**src/rtl/fadd_arbiter.sv**
```systemverilog
// rtl/fadd_arbiter.sv - round-robin arbiter and sequencer sharing one FloatAdder among NREQ requesters
// One operation in flight at a time; a watchdog aborts hung adds and resets the adder.
module fadd_arbiter #(
    parameter int NREQ    = 4,
    parameter int TIMEOUT = 64
) (
    input  logic                 Clock,
    input  logic                 Reset,
    input  logic [NREQ-1:0]      Req,
    input  logic [32*NREQ-1:0]   ReqOp1,
    input  logic [32*NREQ-1:0]   ReqOp2,
    output logic [NREQ-1:0]      Grant,
    output logic [NREQ-1:0]      Done,
    output logic [31:0]          Result,
    output logic                 Error,
    output logic                 Busy,
    output logic [31:0]          AddOp1,
    output logic [31:0]          AddOp2,
    output logic                 AddInputValid,
    output logic                 AddReset,
    input  logic [31:0]          AddResult,
    input  logic                 AddResultValid
);
    localparam int IW = $clog2(NREQ);
    localparam int CW = $clog2(TIMEOUT + 1);
    localparam logic [CW-1:0] CNT_MAX = CW'(TIMEOUT);

    typedef enum logic {S_IDLE, S_WAIT} state_t;

    state_t          state_q, state_d;
    logic [IW-1:0]   owner_q, owner_d;
    logic [IW-1:0]   last_grant_q, last_grant_d;
    logic [CW-1:0]   wait_cnt_q, wait_cnt_d;
    logic [31:0]     add_op1_q, add_op1_d;
    logic [31:0]     add_op2_q, add_op2_d;
    logic [31:0]     result_q, result_d;
    logic            error_q, error_d;
    logic [NREQ-1:0] grant_q, grant_d;
    logic [NREQ-1:0] done_q, done_d;
    logic            add_valid_q, add_valid_d;
    logic            abort_q, abort_d;

    logic [31:0]     op1_arr [NREQ];
    logic [31:0]     op2_arr [NREQ];
    logic            win_found;
    logic [IW-1:0]   win_idx;
    logic [IW-1:0]   cand;

    for (genvar g = 0; g < NREQ; g++) begin : g_unpack
        assign op1_arr[g] = ReqOp1[32*g +: 32];
        assign op2_arr[g] = ReqOp2[32*g +: 32];
    end

    // Search starts just after the last winner so every pending requester is served in turn.
    always_comb begin
        win_found = 1'b0;
        win_idx   = '0;
        cand      = '0;
        for (int k = 1; k <= NREQ; k++) begin
            cand = IW'((int'(last_grant_q) + k) % NREQ);
            if (!win_found && Req[cand]) begin
                win_found = 1'b1;
                win_idx   = cand;
            end
        end
    end

    always_comb begin
        state_d      = state_q;
        owner_d      = owner_q;
        last_grant_d = last_grant_q;
        wait_cnt_d   = wait_cnt_q;
        add_op1_d    = add_op1_q;
        add_op2_d    = add_op2_q;
        result_d     = result_q;
        error_d      = error_q;
        grant_d      = '0;
        done_d       = '0;
        add_valid_d  = 1'b0;
        abort_d      = 1'b0;
        case (state_q)
            S_IDLE: begin
                if (win_found) begin
                    add_op1_d    = op1_arr[win_idx];
                    add_op2_d    = op2_arr[win_idx];
                    owner_d      = win_idx;
                    last_grant_d = win_idx;
                    grant_d      = NREQ'(1) << win_idx;
                    add_valid_d  = 1'b1;
                    wait_cnt_d   = '0;
                    state_d      = S_WAIT;
                end
            end
            S_WAIT: begin
                if (wait_cnt_q != CNT_MAX) begin
                    wait_cnt_d = wait_cnt_q + 1'b1;
                end
                // The first WAIT cycle is blanked: a valid there may belong to the previous add.
                if (wait_cnt_q != '0 && AddResultValid) begin
                    result_d = AddResult;
                    error_d  = 1'b0;
                    done_d   = NREQ'(1) << owner_q;
                    state_d  = S_IDLE;
                end else if (wait_cnt_q == CNT_MAX) begin
                    result_d = '0;
                    error_d  = 1'b1;
                    done_d   = NREQ'(1) << owner_q;
                    abort_d  = 1'b1;
                    state_d  = S_IDLE;
                end
            end
            default: state_d = S_IDLE;
        endcase
    end

    always_ff @(posedge Clock) begin
        if (Reset) begin
            state_q      <= S_IDLE;
            owner_q      <= '0;
            last_grant_q <= IW'(NREQ - 1);
            wait_cnt_q   <= '0;
            add_op1_q    <= '0;
            add_op2_q    <= '0;
            result_q     <= '0;
            error_q      <= 1'b0;
            grant_q      <= '0;
            done_q       <= '0;
            add_valid_q  <= 1'b0;
            abort_q      <= 1'b0;
        end else begin
            state_q      <= state_d;
            owner_q      <= owner_d;
            last_grant_q <= last_grant_d;
            wait_cnt_q   <= wait_cnt_d;
            add_op1_q    <= add_op1_d;
            add_op2_q    <= add_op2_d;
            result_q     <= result_d;
            error_q      <= error_d;
            grant_q      <= grant_d;
            done_q       <= done_d;
            add_valid_q  <= add_valid_d;
            abort_q      <= abort_d;
        end
    end

    assign Grant         = grant_q;
    assign Done          = done_q;
    assign Result        = result_q;
    assign Error         = error_q;
    assign Busy          = (state_q != S_IDLE);
    assign AddOp1        = add_op1_q;
    assign AddOp2        = add_op2_q;
    assign AddInputValid = add_valid_q;
    assign AddReset      = Reset | abort_q;

endmodule
```
**config.mk**
```make
export PLATFORM = asap7
export DESIGN_NAME = fadd_arbiter
export DESIGN_NICKNAME = d
export VERILOG_FILES = /design/src/rtl/fadd_arbiter.sv
export SDC_FILE = /design/constraint.sdc
export NUM_CORES = 1
export LEC_CHECK = 0
export BUFFER_PORTS_ARGS = -buffer_cell BUFx2_ASAP7_75t_R
export CELL_PAD_IN_SITES_DETAIL_PLACEMENT = 0
export CELL_PAD_IN_SITES_GLOBAL_PLACEMENT = 2
export CORE_MARGIN = 1.5
export CORE_UTILIZATION = 24
export CORNER = TC
export DETAILED_ROUTE_END_ITERATION = 12
export PLACE_DENSITY = 0.77
export RECOVER_POWER = 100
export SLEW_MARGIN = 20
export SYNTH_ARGS = -nofsm -noshare
export SYNTH_HDL_FRONTEND = slang
export SYNTH_SLANG_ARGS = --single-unit
```
**constraint.sdc**
```tcl
# times in ps, capacitances in fF
create_clock -name Clock -period 340 [get_ports Clock]
set_input_delay 68 -clock Clock [delete_from_list [all_inputs] [get_ports Clock]]
set_output_delay 68 -clock Clock [all_outputs]
set_load 0.5 [all_outputs]
```
**asap7_excerpts/config.mk**
```make
# From asap7/config.mk (excerpt)
# The design's config.mk overrides what is set with ?=.
export DONT_USE_CELLS          = *x1p*_ASAP7* *xp*_ASAP7*
export DONT_USE_CELLS          += SDF* ICG*
export IO_PLACER_H             ?= M4
export IO_PLACER_V             ?= M5
export PLACE_DENSITY ?= 0.60
export MIN_ROUTING_LAYER       ?= M2
export MIN_CLK_ROUTING_LAYER   ?= M4
export MAX_ROUTING_LAYER       ?= M7
```
**asap7_excerpts/tech.lef**
```lef
# From asap7/lef/asap7_tech_1x_201209.lef (excerpt)
LAYER M1
  TYPE ROUTING ;
  DIRECTION VERTICAL ;
  PITCH 0.036 ;
  WIDTH 0.018 ;
END M1
LAYER M2
  TYPE ROUTING ;
  DIRECTION HORIZONTAL ;
  WIDTH 0.018 ;
  PITCH 0.045 0.036 ;
END M2
LAYER M3
  TYPE ROUTING ;
  DIRECTION VERTICAL ;
  PITCH 0.036 ;
  WIDTH 0.018 ;
END M3
LAYER M4
  TYPE ROUTING ;
  DIRECTION HORIZONTAL ;
  PITCH 0.048 ;
  WIDTH 0.024 ;
END M4
LAYER M5
  TYPE ROUTING ;
  DIRECTION VERTICAL ;
  PITCH 0.048 ;
  WIDTH 0.024 ;
END M5
LAYER M6
  TYPE ROUTING ;
  DIRECTION HORIZONTAL ;
  PITCH 0.064 ;
  WIDTH 0.032 ;
END M6
LAYER M7
  TYPE ROUTING ;
  DIRECTION VERTICAL ;
  PITCH 0.064 ;
  WIDTH 0.032 ;
  TYPE ROUTING ;
  DIRECTION VERTICAL ;
END M7
# From asap7/lef/asap7sc7p5t_28_R_1x_220121a.lef (excerpt)
SITE asap7sc7p5t
  CLASS CORE ;
  SIZE 0.054 BY 0.270 ;
END asap7sc7p5t
```
**asap7_excerpts/setRC.tcl**
```tcl
# From asap7/setRC.tcl (excerpt)
# kohm/um and fF/um, for estimates until the routed wires are extracted.
set_layer_rc -layer M2 -resistance 4.62311E-02 -capacitance 1.84542E-01
set_layer_rc -layer M3 -resistance 3.63251E-02 -capacitance 1.53955E-01
set_layer_rc -layer M4 -resistance 2.03083E-02 -capacitance 1.89434E-01
set_layer_rc -layer M5 -resistance 1.93005E-02 -capacitance 1.71593E-01
set_layer_rc -layer M6 -resistance 1.18619E-02 -capacitance 1.76146E-01
set_layer_rc -layer M7 -resistance 1.25311E-02 -capacitance 1.47030E-01
set_wire_rc -signal -resistance 3.23151E-02 -capacitance 1.73323E-01
set_wire_rc -clock -resistance 5.13971E-02 -capacitance 1.44549E-01
```
**asap7_excerpts/cells.lib**
```liberty
/* Parts of the Liberty data used for synthesis and timing (excerpt, values as in the source).
   Cells: for some kinds of gate, the type with the most total area after synthesis (run 1). Some
   cells of the worst setup path after layout (run 1) are included. Delay tables are given for some
   arcs of that path, cut to the rows and columns near its slews and loads. Of an arc's conditions,
   only those that set its delay on the path are kept. All files have the units and conditions of
   the first. Everything else is left out. */
/* asap7/lib/NLDM/asap7sc7p5t_AO_RVT_TT_nldm_211120.lib.gz */
library (asap7sc7p5t_AO_RVT_TT_nldm_211120) {
  delay_model : table_lookup;
  capacitive_load_unit (1,ff);
  leakage_power_unit : "1pW";
  time_unit : "1ps";
  voltage_unit : "1V";
  nom_temperature : 25;
  nom_voltage : 0.7;
  operating_conditions (PVT_0P7V_25C) {
    process : 1;
    temperature : 25;
    voltage : 0.7;
  }
  lu_table_template (delay_template_7x7_x1) {
    variable_1 : input_net_transition;
    variable_2 : total_output_net_capacitance;
  }
  cell (AO21x1_ASAP7_75t_R) {
    area : 0.08748;
    pin (Y) {
      direction : output;
      function : "(A1 * A2) + (B)";
      timing () {
        related_pin : "B";
        timing_sense : positive_unate;
        timing_type : combinational;
        when : "(!A1 * A2)";
        cell_rise (delay_template_7x7_x1) {
          index_1 ("10, 20");
          index_2 ("0.72, 1.44");
          values ( \
            "15.5146, 18.6053", \
            "18.483, 21.5831" \
          );
        }
      }
    }
    pin (A1) {
      direction : input;
      capacitance : 0.556025;
    }
    pin (A2) {
      direction : input;
      capacitance : 0.57002;
    }
    pin (B) {
      direction : input;
      capacitance : 0.570737;
    }
  }
  cell (AO221x1_ASAP7_75t_R) {
    area : 0.1458;
    leakage_power () {
      value : 116.07;
    }
    pin (Y) {
      direction : output;
      function : "(A1 * A2) + (B1 * B2) + (C)";
      timing () {
        related_pin : "B1";
        timing_sense : positive_unate;
        timing_type : combinational;
        when : "(A1 * !A2 * B2 * !C)";
        cell_rise (delay_template_7x7_x1) {
          index_1 ("5, 10, 20");
          index_2 ("0.72, 1.44, 2.88");
          values ( \
            "23.0494, 26.8016, 33.2632", \
            "24.4789, 28.224, 34.6834", \
            "27.6661, 31.3968, 37.8571" \
          );
        }
      }
    }
    pin (A1) {
      direction : input;
      capacitance : 0.47191;
    }
    pin (A2) {
      direction : input;
      capacitance : 0.437606;
    }
    pin (B1) {
      direction : input;
      capacitance : 0.517836;
    }
    pin (B2) {
      direction : input;
      capacitance : 0.484954;
    }
    pin (C) {
      direction : input;
      capacitance : 0.481658;
    }
  }
}
/* asap7/lib/NLDM/asap7sc7p5t_INVBUF_RVT_TT_nldm_220122.lib.gz */
library (asap7sc7p5t_INVBUF_RVT_TT_nldm_211120) {
  lu_table_template (delay_template_7x7_x1) {
    variable_1 : input_net_transition;
    variable_2 : total_output_net_capacitance;
  }
  cell (BUFx3_ASAP7_75t_R) {
    area : 0.08748;
    pin (Y) {
      direction : output;
      function : "A";
      timing () {
        related_pin : "A";
        timing_sense : positive_unate;
        timing_type : combinational;
        cell_rise (delay_template_7x7_x1) {
          index_1 ("10, 20, 40");
          index_2 ("23.04, 46.08");
          values ( \
            "46.9681, 77.5072", \
            "50.1283, 80.6707", \
            "55.5787, 85.9752" \
          );
        }
      }
    }
    pin (A) {
      direction : input;
      capacitance : 0.62959;
    }
  }
}
/* asap7/lib/NLDM/asap7sc7p5t_OA_RVT_TT_nldm_211120.lib.gz */
library (asap7sc7p5t_OA_RVT_TT_nldm_211120) {
  lu_table_template (delay_template_7x7_x1) {
    variable_1 : input_net_transition;
    variable_2 : total_output_net_capacitance;
  }
  cell (OA211x2_ASAP7_75t_R) {
    area : 0.11664;
    leakage_power () {
      value : 158.446;
    }
    pin (Y) {
      direction : output;
      function : "(A1 * B * C) + (A2 * B * C)";
      timing () {
        related_pin : "A1";
        timing_sense : positive_unate;
        timing_type : combinational;
        cell_rise (delay_template_7x7_x1) {
          index_1 ("80, 160");
          index_2 ("1.44, 2.88, 5.76");
          values ( \
            "44.6327, 48.8613, 55.8159", \
            "55.7245, 60.074, 67.189" \
          );
        }
      }
      timing () {
        related_pin : "B";
        timing_sense : positive_unate;
        timing_type : combinational;
        when : "(A1 * !A2 * C)";
        cell_rise (delay_template_7x7_x1) {
          index_1 ("20, 40, 80");
          index_2 ("2.88, 5.76");
          values ( \
            "34.6914, 41.607", \
            "39.3389, 46.2939", \
            "46.1961, 53.2508" \
          );
        }
      }
    }
    pin (A1) {
      direction : input;
      capacitance : 0.488092;
    }
    pin (A2) {
      direction : input;
      capacitance : 0.516908;
    }
    pin (B) {
      direction : input;
      capacitance : 0.393812;
    }
    pin (C) {
      direction : input;
      capacitance : 0.404454;
    }
  }
}
/* asap7/lib/NLDM/asap7sc7p5t_SEQ_RVT_TT_nldm_220123.lib */
library (asap7sc7p5t_SEQ_RVT_TT_nldm_220123) {
  lu_table_template (delay_template_7x7) {
    variable_1 : input_net_transition;
    variable_2 : total_output_net_capacitance;
  }
  cell (DFFHQNx1_ASAP7_75t_R) {
    area : 0.2916;
    leakage_power () {
      value : 229.737;
    }
    pin (QN) {
      direction : output;
      function : "IQN";
      timing () {
        related_pin : "CLK";
        timing_sense : non_unate;
        timing_type : rising_edge;
        cell_fall (delay_template_7x7) {
          index_1 ("10, 20");
          index_2 ("2.88, 5.76");
          values ( \
            "60.6831, 73.1098", \
            "63.9543, 76.3841" \
          );
        }
      }
    }
    pin (CLK) {
      direction : input;
      capacitance : 0.474736;
    }
    pin (D) {
      direction : input;
      capacitance : 0.558822;
    }
    ff (IQN,IQNN) {
      clocked_on : "CLK";
      next_state : "!D";
    }
  }
}
/* asap7/lib/NLDM/asap7sc7p5t_SIMPLE_RVT_TT_nldm_211120.lib.gz */
library (asap7sc7p5t_SIMPLE_RVT_TT_nldm_211120) {
  lu_table_template (delay_template_7x7_x1) {
    variable_1 : input_net_transition;
    variable_2 : total_output_net_capacitance;
  }
  cell (AND2x2_ASAP7_75t_R) {
    area : 0.08748;
    leakage_power () {
      value : 149.786;
    }
    pin (Y) {
      direction : output;
      function : "(A * B)";
    }
    pin (A) {
      direction : input;
      capacitance : 0.483326;
    }
    pin (B) {
      direction : input;
      capacitance : 0.526322;
    }
  }
  cell (NAND2x1_ASAP7_75t_R) {
    area : 0.08748;
    pin (Y) {
      direction : output;
      function : "(!A) + (!B)";
      timing () {
        related_pin : "A";
        timing_sense : negative_unate;
        timing_type : combinational;
        cell_rise (delay_template_7x7_x1) {
          index_1 ("10, 20, 40");
          index_2 ("1.44, 2.88");
          values ( \
            "15.154, 20.9162", \
            "18.7545, 24.5881", \
            "25.3203, 32.1452" \
          );
        }
      }
    }
    pin (A) {
      direction : input;
      capacitance : 0.990183;
    }
    pin (B) {
      direction : input;
      capacitance : 0.990331;
    }
  }
}
```
# [Word level (Yosys, flattened, before mapping)]
# Cells that the tools add are included.
# Widths: inputs -> output; s select.
[word_totals] ff_bits=119 inputBits=295 output_inout_bits=108 wordCells=84
[op_classes] n_addsub=5 order_cmp=5 n_eq_ne=4 n_shift=2 mux=36 bitwise_logic=4 reduce_logical=16
[ops] cell="$mux 32" count=6
[ops] cell="$bmux 32 s2" count=2
[ops] cell="$mux 1" count=14
[ops] cell="$mux 7" count=2
[ops] cell="$pmux 7 s2" count=1
[ops] cell="$lt 2x3->1 const B" count=4
[ops] cell="$bmux 1 s2" count=4
[ops] cell="$mux 2" count=4
[ops] cell="$mux 4" count=2
[ops] cell="$shl 1x2->4 const A" count=2
[ops] cell="$add 7x1->7 const B" count=1
[ops] cell="$eq 7x7->1 const B" count=1
[ops] cell="$ne 7x7->1 const B" count=1
[ops] cell="$reduce_bool 7->1" count=1
[ops] cell="$reduce_and 2->1" count=3
[ops] cell="$reduce_or 3->1" count=2
[ops] cell="$add 2x1->2 const B" count=2
[ops] cell="$add 2x2->2 const B" count=2
[ops] cell="$logic_and 1x1->1" count=4
[ops] cell="$reduce_or 2->1" count=2
[ops] cell="$ge 3x3->1 const B" count=1
[ops] cell="$logic_not 1->1" count=3
[ops] cell="$not 2->3" count=1
[ops] cell="$ne 2x1->1 const B" count=1
[ops] cell="5 further kinds" count=6

# [Depth between registers and ports, before layout]
# Gate-level depths: netlist (run 1).
[logic_depth] word_depth=17 mapped_depth=9 mapped_depth_nobuf=5

# [Least setup slack after synthesis (run 1)]
# OpenSTA, ideal clock, no wires.
[synth_path] path_kind="input-to-reg" startpoint="in Req[3]" endpoint="reg add_op1_q[22], in the netlist AddOp1[22]" setup_time_ps=20.4 arrival_time_ps=253.8 t_required_ps=319.6 setup_slack_ps=65.8 cell_stages=7 n_path_buf=2 path_cell_list="NAND2x1 -> OA211x2 -> OAI21x1 -> BUFx2 -> BUFx2 -> AO21x1 -> AO221x1"
[synth_via] elab_chain_cells=16 elab_cells_between_ends=27 classes_between="mux: 19; bitwise: 1; reduce/logical: 7"
[synth_rtl] element="start: declaration" line_no="9" text="input logic [NREQ-1:0] Req,"
[synth_rtl] element="$bmux 1 s2" line_no="61" text="if (!win_found && Req[cand]) begin"
[synth_rtl] element="$mux 1 (not written as such)" line_no="61"
[synth_rtl] element="$mux 1" line_no="61"
[synth_rtl] element="$logic_not 1->1" line_no="61"
[synth_rtl] element="$logic_and 1x1->1" line_no="61"
[synth_rtl] element="$mux 1" line_no="61"
[synth_rtl] element="$logic_not 1->1" line_no="61"
[synth_rtl] element="$logic_and 1x1->1" line_no="61"
[synth_rtl] element="$mux 1" line_no="61"
[synth_rtl] element="$logic_not 1->1" line_no="61"
[synth_rtl] element="$logic_and 1x1->1" line_no="61"
[synth_rtl] element="$mux 2" line_no="61"
[synth_rtl] element="$not 2->3 (not written as such)" line_no="84" text="add_op1_d = op1_arr[win_idx];"
[synth_rtl] element="$bmux 32 s2" line_no="84"
[synth_rtl] element="$mux 32 (not written as such) (2 in series)" line_no="84"
[synth_rtl] element="end signal: assignment" line_no="135" text="add_op1_q <= add_op1_d;"
[synth_rtl] element="end: declaration" line_no="34" text="logic [31:0] add_op1_q, add_op1_d;"
# Parallel ways exist; a longest one is shown, timed or not. The select of a mux whose other input is x is not followed.
# A chain may end at the register's enable or synchronous reset.

# [Final worst setup path (run 1)]
[layout_path] startpoint="reg last_grant_q[0]" endpoint="reg add_op2_q[5], in the netlist AddOp2[5]"
[layout_via] elab_chain_cells=17 elab_cells_between_ends=31 classes_between="add/sub: 4; mux: 19; bitwise: 1; reduce/logical: 7"
[layout_rtl] element="start: declaration" line_no="32" text="logic [IW-1:0] last_grant_q, last_grant_d;"
[layout_rtl] element="start signal: assignment" line_no="120" text="last_grant_q <= IW'(NREQ - 1);"
[layout_rtl] element="start signal: assignment" line_no="133" text="last_grant_q <= last_grant_d;"
[layout_rtl] element="$add 2x1->2" line_no="60" text="cand = IW'((int'(last_grant_q) + k) % NREQ);"
[layout_rtl] element="$bmux 1 s2" line_no="61"
[layout_rtl] element="$mux 1 (not written as such)" line_no="61"
[layout_rtl] element="$mux 1" line_no="61"
[layout_rtl] element="$logic_not 1->1" line_no="61"
[layout_rtl] element="$logic_and 1x1->1" line_no="61"
[layout_rtl] element="$mux 1" line_no="61"
[layout_rtl] element="$logic_not 1->1" line_no="61"
[layout_rtl] element="$logic_and 1x1->1" line_no="61"
[layout_rtl] element="$mux 1" line_no="61"
[layout_rtl] element="$logic_not 1->1" line_no="61"
[layout_rtl] element="$logic_and 1x1->1" line_no="61"
[layout_rtl] element="$mux 2" line_no="61"
[layout_rtl] element="$not 2->3 (not written as such)" line_no="85" text="add_op2_d = op2_arr[win_idx];"
[layout_rtl] element="$bmux 32 s2" line_no="85"
[layout_rtl] element="$mux 32 (not written as such) (2 in series)" line_no="85"
[layout_rtl] element="end signal: assignment" line_no="136" text="add_op2_q <= add_op2_d;"
[layout_rtl] element="end: declaration" line_no="35" text="logic [31:0] add_op2_q, add_op2_d;"
# Parallel ways exist; a longest one is shown, timed or not. The select of a mux whose other input is x is not followed.

# [Cells and area after synthesis (run 1), for the excerpt's cell types]
[synth_cell_usage] cell_type="DFFHQNx1" count=119 total_area_um2=34.700
[synth_cell_usage] cell_type="AO221x1" count=128 total_area_um2=18.662
[synth_cell_usage] cell_type="OA211x2" count=136 total_area_um2=15.863
[synth_cell_usage] cell_type="AND2x2" count=156 total_area_um2=13.647
[synth_cell_usage] cell_type="AO21x1" count=72 total_area_um2=6.299
[synth_cell_usage] cell_type="NAND2x1" count=7 total_area_um2=0.612
[synth_cell_usage] cell_type="BUFx3" count=2 total_area_um2=0.175
[synth_cell_usage] cell_type="types not in the excerpt (18)" count=454 total_area_um2=36.100
[synth_cell_usage] cell_type="total" count=1074 total_area_um2=126.059

# [Cell delays on the worst setup path of the routed design (run 1)]
# With extracted wires. A load is pins plus wire; the timer also models wire resistance, so a delay can differ from the table's value at that load.
[layout_path_start] path_kind="reg-to-reg" launch_clk_at_ps=79.2
[layout_arcs] cell_type="DFFHQNx1" pins="CLK to QN" edge_in_out="rise to fall" input_wire_delay_ps=0.0 input_transition_ps=12.7 fanout=4 load_fF=3.19 arc_delay_ps=62.8 out_arrival_ps=142.0
[layout_arcs] cell_type="NAND2x1" pins="A to Y" edge_in_out="fall to rise" input_wire_delay_ps=0.3 input_transition_ps=37.5 fanout=3 load_fF=2.25 arc_delay_ps=28.2 out_arrival_ps=170.5
[layout_arcs] cell_type="OA211x2" pins="B to Y" edge_in_out="rise to rise" input_wire_delay_ps=0.1 input_transition_ps=31.7 fanout=4 load_fF=4.99 arc_delay_ps=42.2 out_arrival_ps=212.8
[layout_arcs] cell_type="BUFx3" pins="A to Y" edge_in_out="rise to rise" input_wire_delay_ps=0.8 input_transition_ps=30.7 fanout=43 load_fF=29.65 arc_delay_ps=51.1 out_arrival_ps=264.7
[layout_arcs] cell_type="OA211x2" pins="A1 to Y" edge_in_out="rise to rise" input_wire_delay_ps=18.3 input_transition_ps=115.2 fanout=1 load_fF=0.79 arc_delay_ps=47.6 out_arrival_ps=330.6
[layout_arcs] cell_type="AO21x1" pins="B to Y" edge_in_out="rise to rise" input_wire_delay_ps=0.0 input_transition_ps=14.1 fanout=1 load_fF=0.99 arc_delay_ps=17.8 out_arrival_ps=348.4
[layout_arcs] cell_type="AO221x1" pins="B1 to Y" edge_in_out="rise to rise" input_wire_delay_ps=0.2 input_transition_ps=14.1 fanout=1 load_fF=0.63 arc_delay_ps=25.3 out_arrival_ps=373.9
[layout_path_end] arrival_time_ps=374.0 t_required_ps=403.9 setup_slack_ps=30.0

==> results.tsv, run 1 <==
metric	value	unit
fillers	2526	
postCtsHoldBufs	8	
synth_top_area_share	27.5	%
rrSetupSlack	30	ps
grt_pass1_vias	11500	
r2r_cells	6	
routed_wl	4850	um
drive_above_1_share	59.7	%
p_int	1.28	mW
syn_to_final_growth	30.7	%
row_count	84	
setup_violations	0	
drc_errors	0	
hold_end	Result[21]	
crit_arrival	374	ps
numPortBuffers	402	
slew_viol_final	0	
antennaDiodeCount	0	
postCtsResizedCells	0	
worstPathRequired	404	ps
synthesis.nets	1369	
finalCriticalPeriod	310	ps
ys_warn_count	1	
cts_buffers	17	
placed_area	156	um2
grtUsagem4	4.77	%
critPathLaunchType	flop	
dp_hpwl	3620	um
wire_per_inst	3.01	um
max-vdd-ir-drop	3.18	mV
dieArea	672	um2
use_m2	17.2	%
design_area	165	um2
outcome	completed	
coreArea	519	um2
io_pins	403	
r2r_end	AddOp2[5]	
vias	12400	
regToRegStartpoint	last_grant_q[0]	
m3_usage	14.1	%
gp_congestion	0.545	
synth_area_leaders	DFFHQNx1 28%, AO221x1 15%, OA211x2 13%	
pre_cts_slack	11.2	ps
synthesis.area	126	um2
fin_setup_tns	0	ps
final_hold_viol_count	0	
p_switching	0.572	mW
die_h	25.9	um
fmax	3230	MHz
relSlewSlack	40.3	%
top_usage_layer	M2	
initial_utilization	24.3	%
ys_seq_area_share	27.5	%
fin_nets	1723	
first_iter_violations	507	
clock_skew	7.51	ps
hp-start	AddResult[21]	
clockBufferDepth	2	
drt_first_pass_iters	4	
clk_pin_slew	13	ps
cts.sinks	119	
multi_input_comb_area	76.4	um2
ant_nets	0	
grt_use_total	8.45	%
ys_types	25	
grt_pass1_wl	6920	um
synth_top_cell_by_area	DFFHQNx1	
clock_latency	80	ps
path_class	flop to flop	
cap_violations	0	
die_width	25.9	um
pwr-share-clk	35.7	%
grt_max_degree	66	
synthCells	1074	
h-tree-depth	4	
regArea	34.7	um2
cts_tree	built	
via_per_inst	7.70	
cts_root_buffer	BUFx8	
critical_path.max_fanout	43	
rsz0062_at_grt	no	
worst_slew_pin_slew	191	ps
cts_setup_buffers	0	
comb_power_share	35.7	%
leakage	153	nW
power_density	11200	nW/um2
min_path_cells	2	
switching_share	30.9	%
setup_slack	30.0	ps
mostFrequentLayoutCell	BUFx2	
fin_crit_sh	91.2	%
min_path_type	input port to flop	
ys_ff_latch	119	
p_seq_share	28.6	%
mostFrequentLayoutCells	416 x BUFx2, 156 x AND2x2, 136 x OA211x2	
end_kind	flop	
syn_area_per_cell	0.117	um2
overflow	0	
cells in the mapped netlist:
library cell,count
AND3x1,71
AND2x2,156
AO22x1,19
INVx3,1
AO32x1,15
DFFHQNx1,119
OR3x1,6
BUFx6f,7
OA21x2,70
AOI211x1,3
BUFx2,113
BUFx4f,1
BUFx3,2
OR2x2,4
OAI21x1,5
AO21x1,72
NAND3x1,1
OR4x1,3
INVx1,122
AND4x1,5
NAND2x1,7
AO221x1,128
OAI22x1,1
NOR2x1,7
OA211x2,136
power by group through the flow:
stage / Clock [mW] / Combinational, mW / Sequential [mW]
6_report: 0.660 / 0.660 / 0.530
5_1_grt: 0.688 / 0.700 / 0.531
4_1_cts: 0.669 / 0.673 / 0.530
3_5_place_dp: 0 / 0.669 / 0.542
3_3_place_gp: 0 / 0.668 / 0.542
2_1_floorplan: 0 / 0.479 / 0.541
worst max-delay path, cell delays in order (launching register included):
cell	delay, ps
DFFHQNx1	63
NAND2x1	28
OA211x2	42
BUFx3	51
OA211x2	48
AO21x1	18
AO221x1	25
state kept, by name, indices dropped and copies added, names as in the netlist:
name / flops
AddOp1: 32
AddOp2: 32
Result: 32
wait_cnt_q: 7
Done: 4
Grant: 4
last_grant_q: 2
owner_q: 2
AddInputValid: 1
Busy: 1
Error: 1
abort_q: 1
worst max-delay path by stage:
stage                    startpoint    endpoint  slack [ps]  depth (start not counted)
CTS                 last_grant_q[1]   AddOp1[4]          43                          6
floorplan                    Req[3]  AddOp1[22]          66                          7
global route        last_grant_q[0]   AddOp2[5]          16                          6
detailed placement           Req[1]  AddOp2[24]          11                          8
finish              last_grant_q[0]   AddOp2[5]          30                          6
global placement             Req[1]  AddOp2[24]          13                          8
per-layer routing:
layer	share of wire, %	vias to the layer above	routed length [um]
M1	-	4683	-
M2	36	6422	1730
M3	40	938	1960
M4	13	334	610
M5	11	6	550
M6	0	2	0
M7	0.062	-	3
per-stage QoR:
step | std cells | hold slack (ps) | utilization (%) | total power, mW
2_1_floorplan | 1074 | 56.5 | - | 1.02
3_3_place_gp | 1569 | 57.3 | 30.1 | 1.21
3_5_place_dp | 1569 | 58.8 | 30.1 | 1.21
4_1_cts | 1609 | 0.0774 | 31.8 | 1.87
5_1_grt | 1609 | 2.18 | 31.7 | 1.92
6_report | 1609 | 9.26 | 31.7 | 1.85
layout make-up:
type	instances	area share, %
Tap cell	168	2.97
Clock inverter	11	1.25
Inverter	123	3.29
Clock buffer	21	3.80
Timing Repair Buffer	458	21.2
Multi-Input combinational cell	709	46.4
Sequential cell	119	21.1
logic make-up (layout without fill, tap and decap cells):
family / after synthesis / in the layout / share of synthesized area, %
compound gates: 449 / 449 / 42.4
buf+inv: 246 / 613 / 11.9
flops: 119 / 119 / 27.5
simple gates: 260 / 260 / 18.2
No activity file was read; power rests on OpenSTA's default activity.
==> inputs of run 2 (changes only) <==
CORE_MARGIN = 1   (was 1.5)
SKIP_LAST_GASP = 1   (was not set)
clock period = 300 ps   (was 340 ps; I/O delays follow)
==> run 2 against run 1 <==
Effect of this change:
- first-iteration DRC count grew 1.8%
- critical path depth is 1 lower
- non-clock buffer count rose by 23
- critical path type unchanged
- global-route usage up 0.40 points
- largest power group unchanged
- count of clock-buffer cells in the layout unchanged
- via count up 0.18%
- combinational power increased by 17%
- fmax increased by 2.8%
- critical endpoint is now AddOp2[7]
- sequential power up 13%
- the run now ends with negative setup slack unresolved
- sequential share of layout area decreased by 0.32 points
==> results.tsv, run 2 (synthesis results as in run 1) <==
metric	value	unit
outcome	complete, but fails checks	
violations	negative setup slack	
worstPathRequired	371	ps
grt_pass1_vias	11500	
design_area	167	um2
first_iter_violations	516	
row_count	84	
finalCriticalPeriod	302	ps
routed_wl	4690	um
slew_viol_final	0	
multi_input_comb_area	76.8	um2
pre_cts_slack	-13.2	ps
power_density	12500	nW/um2
route.m3.wl	1960	um
max-vdd-ir-drop	3.61	mV
m4_length	574	um
fin_crit_sh	101	%
setup_slack	-1.64	ps
worst_slew_pin_slew	176	ps
cts_buffers	17	
pwr-share-clk	34.5	%
max_stage_delay	69	ps
cp_common_cell	AO221x1	
leakage	158	nW
relSlewSlack	45.1	%
p_switching	0.639	mW
finalPower	2.09	mW
regArea	34.7	um2
clockBufferDepth	2	
mostFrequentLayoutCell	BUFx2	
antennaDiodeCount	0	
overflow	0	
die_width	24.9	um
cts_tree	built	
placed_area	158	um2
drive_above_1_share	60.3	%
wl_m2	1750	um
min_path_type	input port to flop	
crit_buf_inv	1	
critPathTopFamily	compound AO/OA/AOI/OAI gates	
ant_nets	0	
cp_cell_sequence	BUFx6f -> AND2x2 -> AO221x1 -> OA21x2 -> AO221x1	
drt_first_pass_iters	4	
final_hold_viol_count	0	
comb_power_share	36.9	%
cts_root_buffer	BUFx8	
path_class	flop to flop	
fin_nets	1746	
via_per_inst	7.61	
end_kind	flop	
numPortBuffers	402	
fillers	2522	
critPathLaunchType	flop	
syn_to_final_growth	32.7	%
cp_slowest_cell	DFFHQNx2	
clock_latency	81	ps
h-tree-depth	4	
clk_pin_slew	13	ps
drc_errors	0	
clock_skew	6.40	ps
critical_path.max_fanout	64	
cts.sinks	119	
rsz0062_at_grt	no	
dieArea	621	um2
crit_arrival	372	ps
dp_hpwl	3420	um
mostFrequentLayoutCells	422 x BUFx2, 149 x AND2x2, 136 x OA211x2	
grt_max_degree	65	
setup_violations	2	
p_int	1.45	mW
timing.hold.ws	14.7	ps
io_pins	403	
vias	12400	
fmax	3320	MHz
coreArea	518	um2
initial_utilization	24.3	%
wire_per_inst	2.87	um
gp_congestion	0.562	
grt_pass1_wl	6670	um
grt_use_total	8.85	%
cap_violations	0	
p_seq_share	28.7	%
switching_share	30.5	%
die_h	24.9	um
run 2: changes by cell type in the layout (fill, tap and decap cells not counted), sizes merged:
cell     before  now
BUF         479  502
CKINVDC       4    1
INV         130  132
run 2: path summary, 6_finish.rpt:
path | from | endpoint | slack (ps) | depth (start not counted)
setup / recovery | last_grant_q[1] | AddOp2[7] | -2 | 5
hold / removal | AddResult[31] | Result[31] | 15 | 3
setup reg to reg | last_grant_q[1] | AddOp2[7] | -2 | 5
hold reg to reg | owner_q[1] | Done[1] | 54 | 1
run 2: power groups by stage:
stage                     sequential [mW]  clock, mW  combinational (mW)
after CTS                           0.600      0.737               0.765
after floorplan                     0.613          0               0.543
after global routing                0.602      0.756               0.813
final                               0.600      0.722               0.772
after global placement              0.613          0               0.758
after detailed placement            0.613          0               0.760
run 2: metrics by stage:
| step | cells | util, % | TNS (ps) |
|---|---|---|---|
| after floorplan | 1074 | - | 0 |
| after global placement | 1582 | 30.5 | -313 |
| after detailed placement | 1582 | 30.5 | -394 |
| after CTS | 1627 | 32.1 | 0 |
| after global routing | 1631 | 32.3 | 0 |
| final | 1631 | 32.3 | -2.69 |
run 2: layout make-up:
| cell class | instances | share of cell area, % |
|---|---|---|
| Inverter | 123 | 3.25 |
| Clock buffer | 21 | 3.70 |
| Tap cell | 168 | 2.93 |
| Sequential cell | 119 | 20.8 |
| Multi-Input combinational cell | 709 | 45.9 |
| Clock inverter | 10 | 0.732 |
| Timing Repair Buffer | 481 | 22.7 |
run 2: worst register-to-register path, stage delays in order (launching register included):
cell	delay [ps]
DFFHQNx2	69
BUFx6f	32
AND2x2	105
AO221x1	31
OA21x2	25
AO221x1	30
run 2: repair_timing:
action                                 CTS  global route
endpoints found under the hold margin   14             0
setup endpoints to repair                0            55
setup buffers                            0             3
resized for setup                        0            14
hold buffers                            14             0
run 2: per-layer routing:
layer | vias to the layer above | global-route usage, % | part of all wire, %
M1 | 4728 | - | -
M2 | 6466 | 18.9 | 37
M3 | 931 | 15.2 | 42
M4 | 282 | 4.84 | 12
M5 | 0 | 5.06 | 8.5
M6 | 0 | 0 | 0
M7 | - | 0 | 0
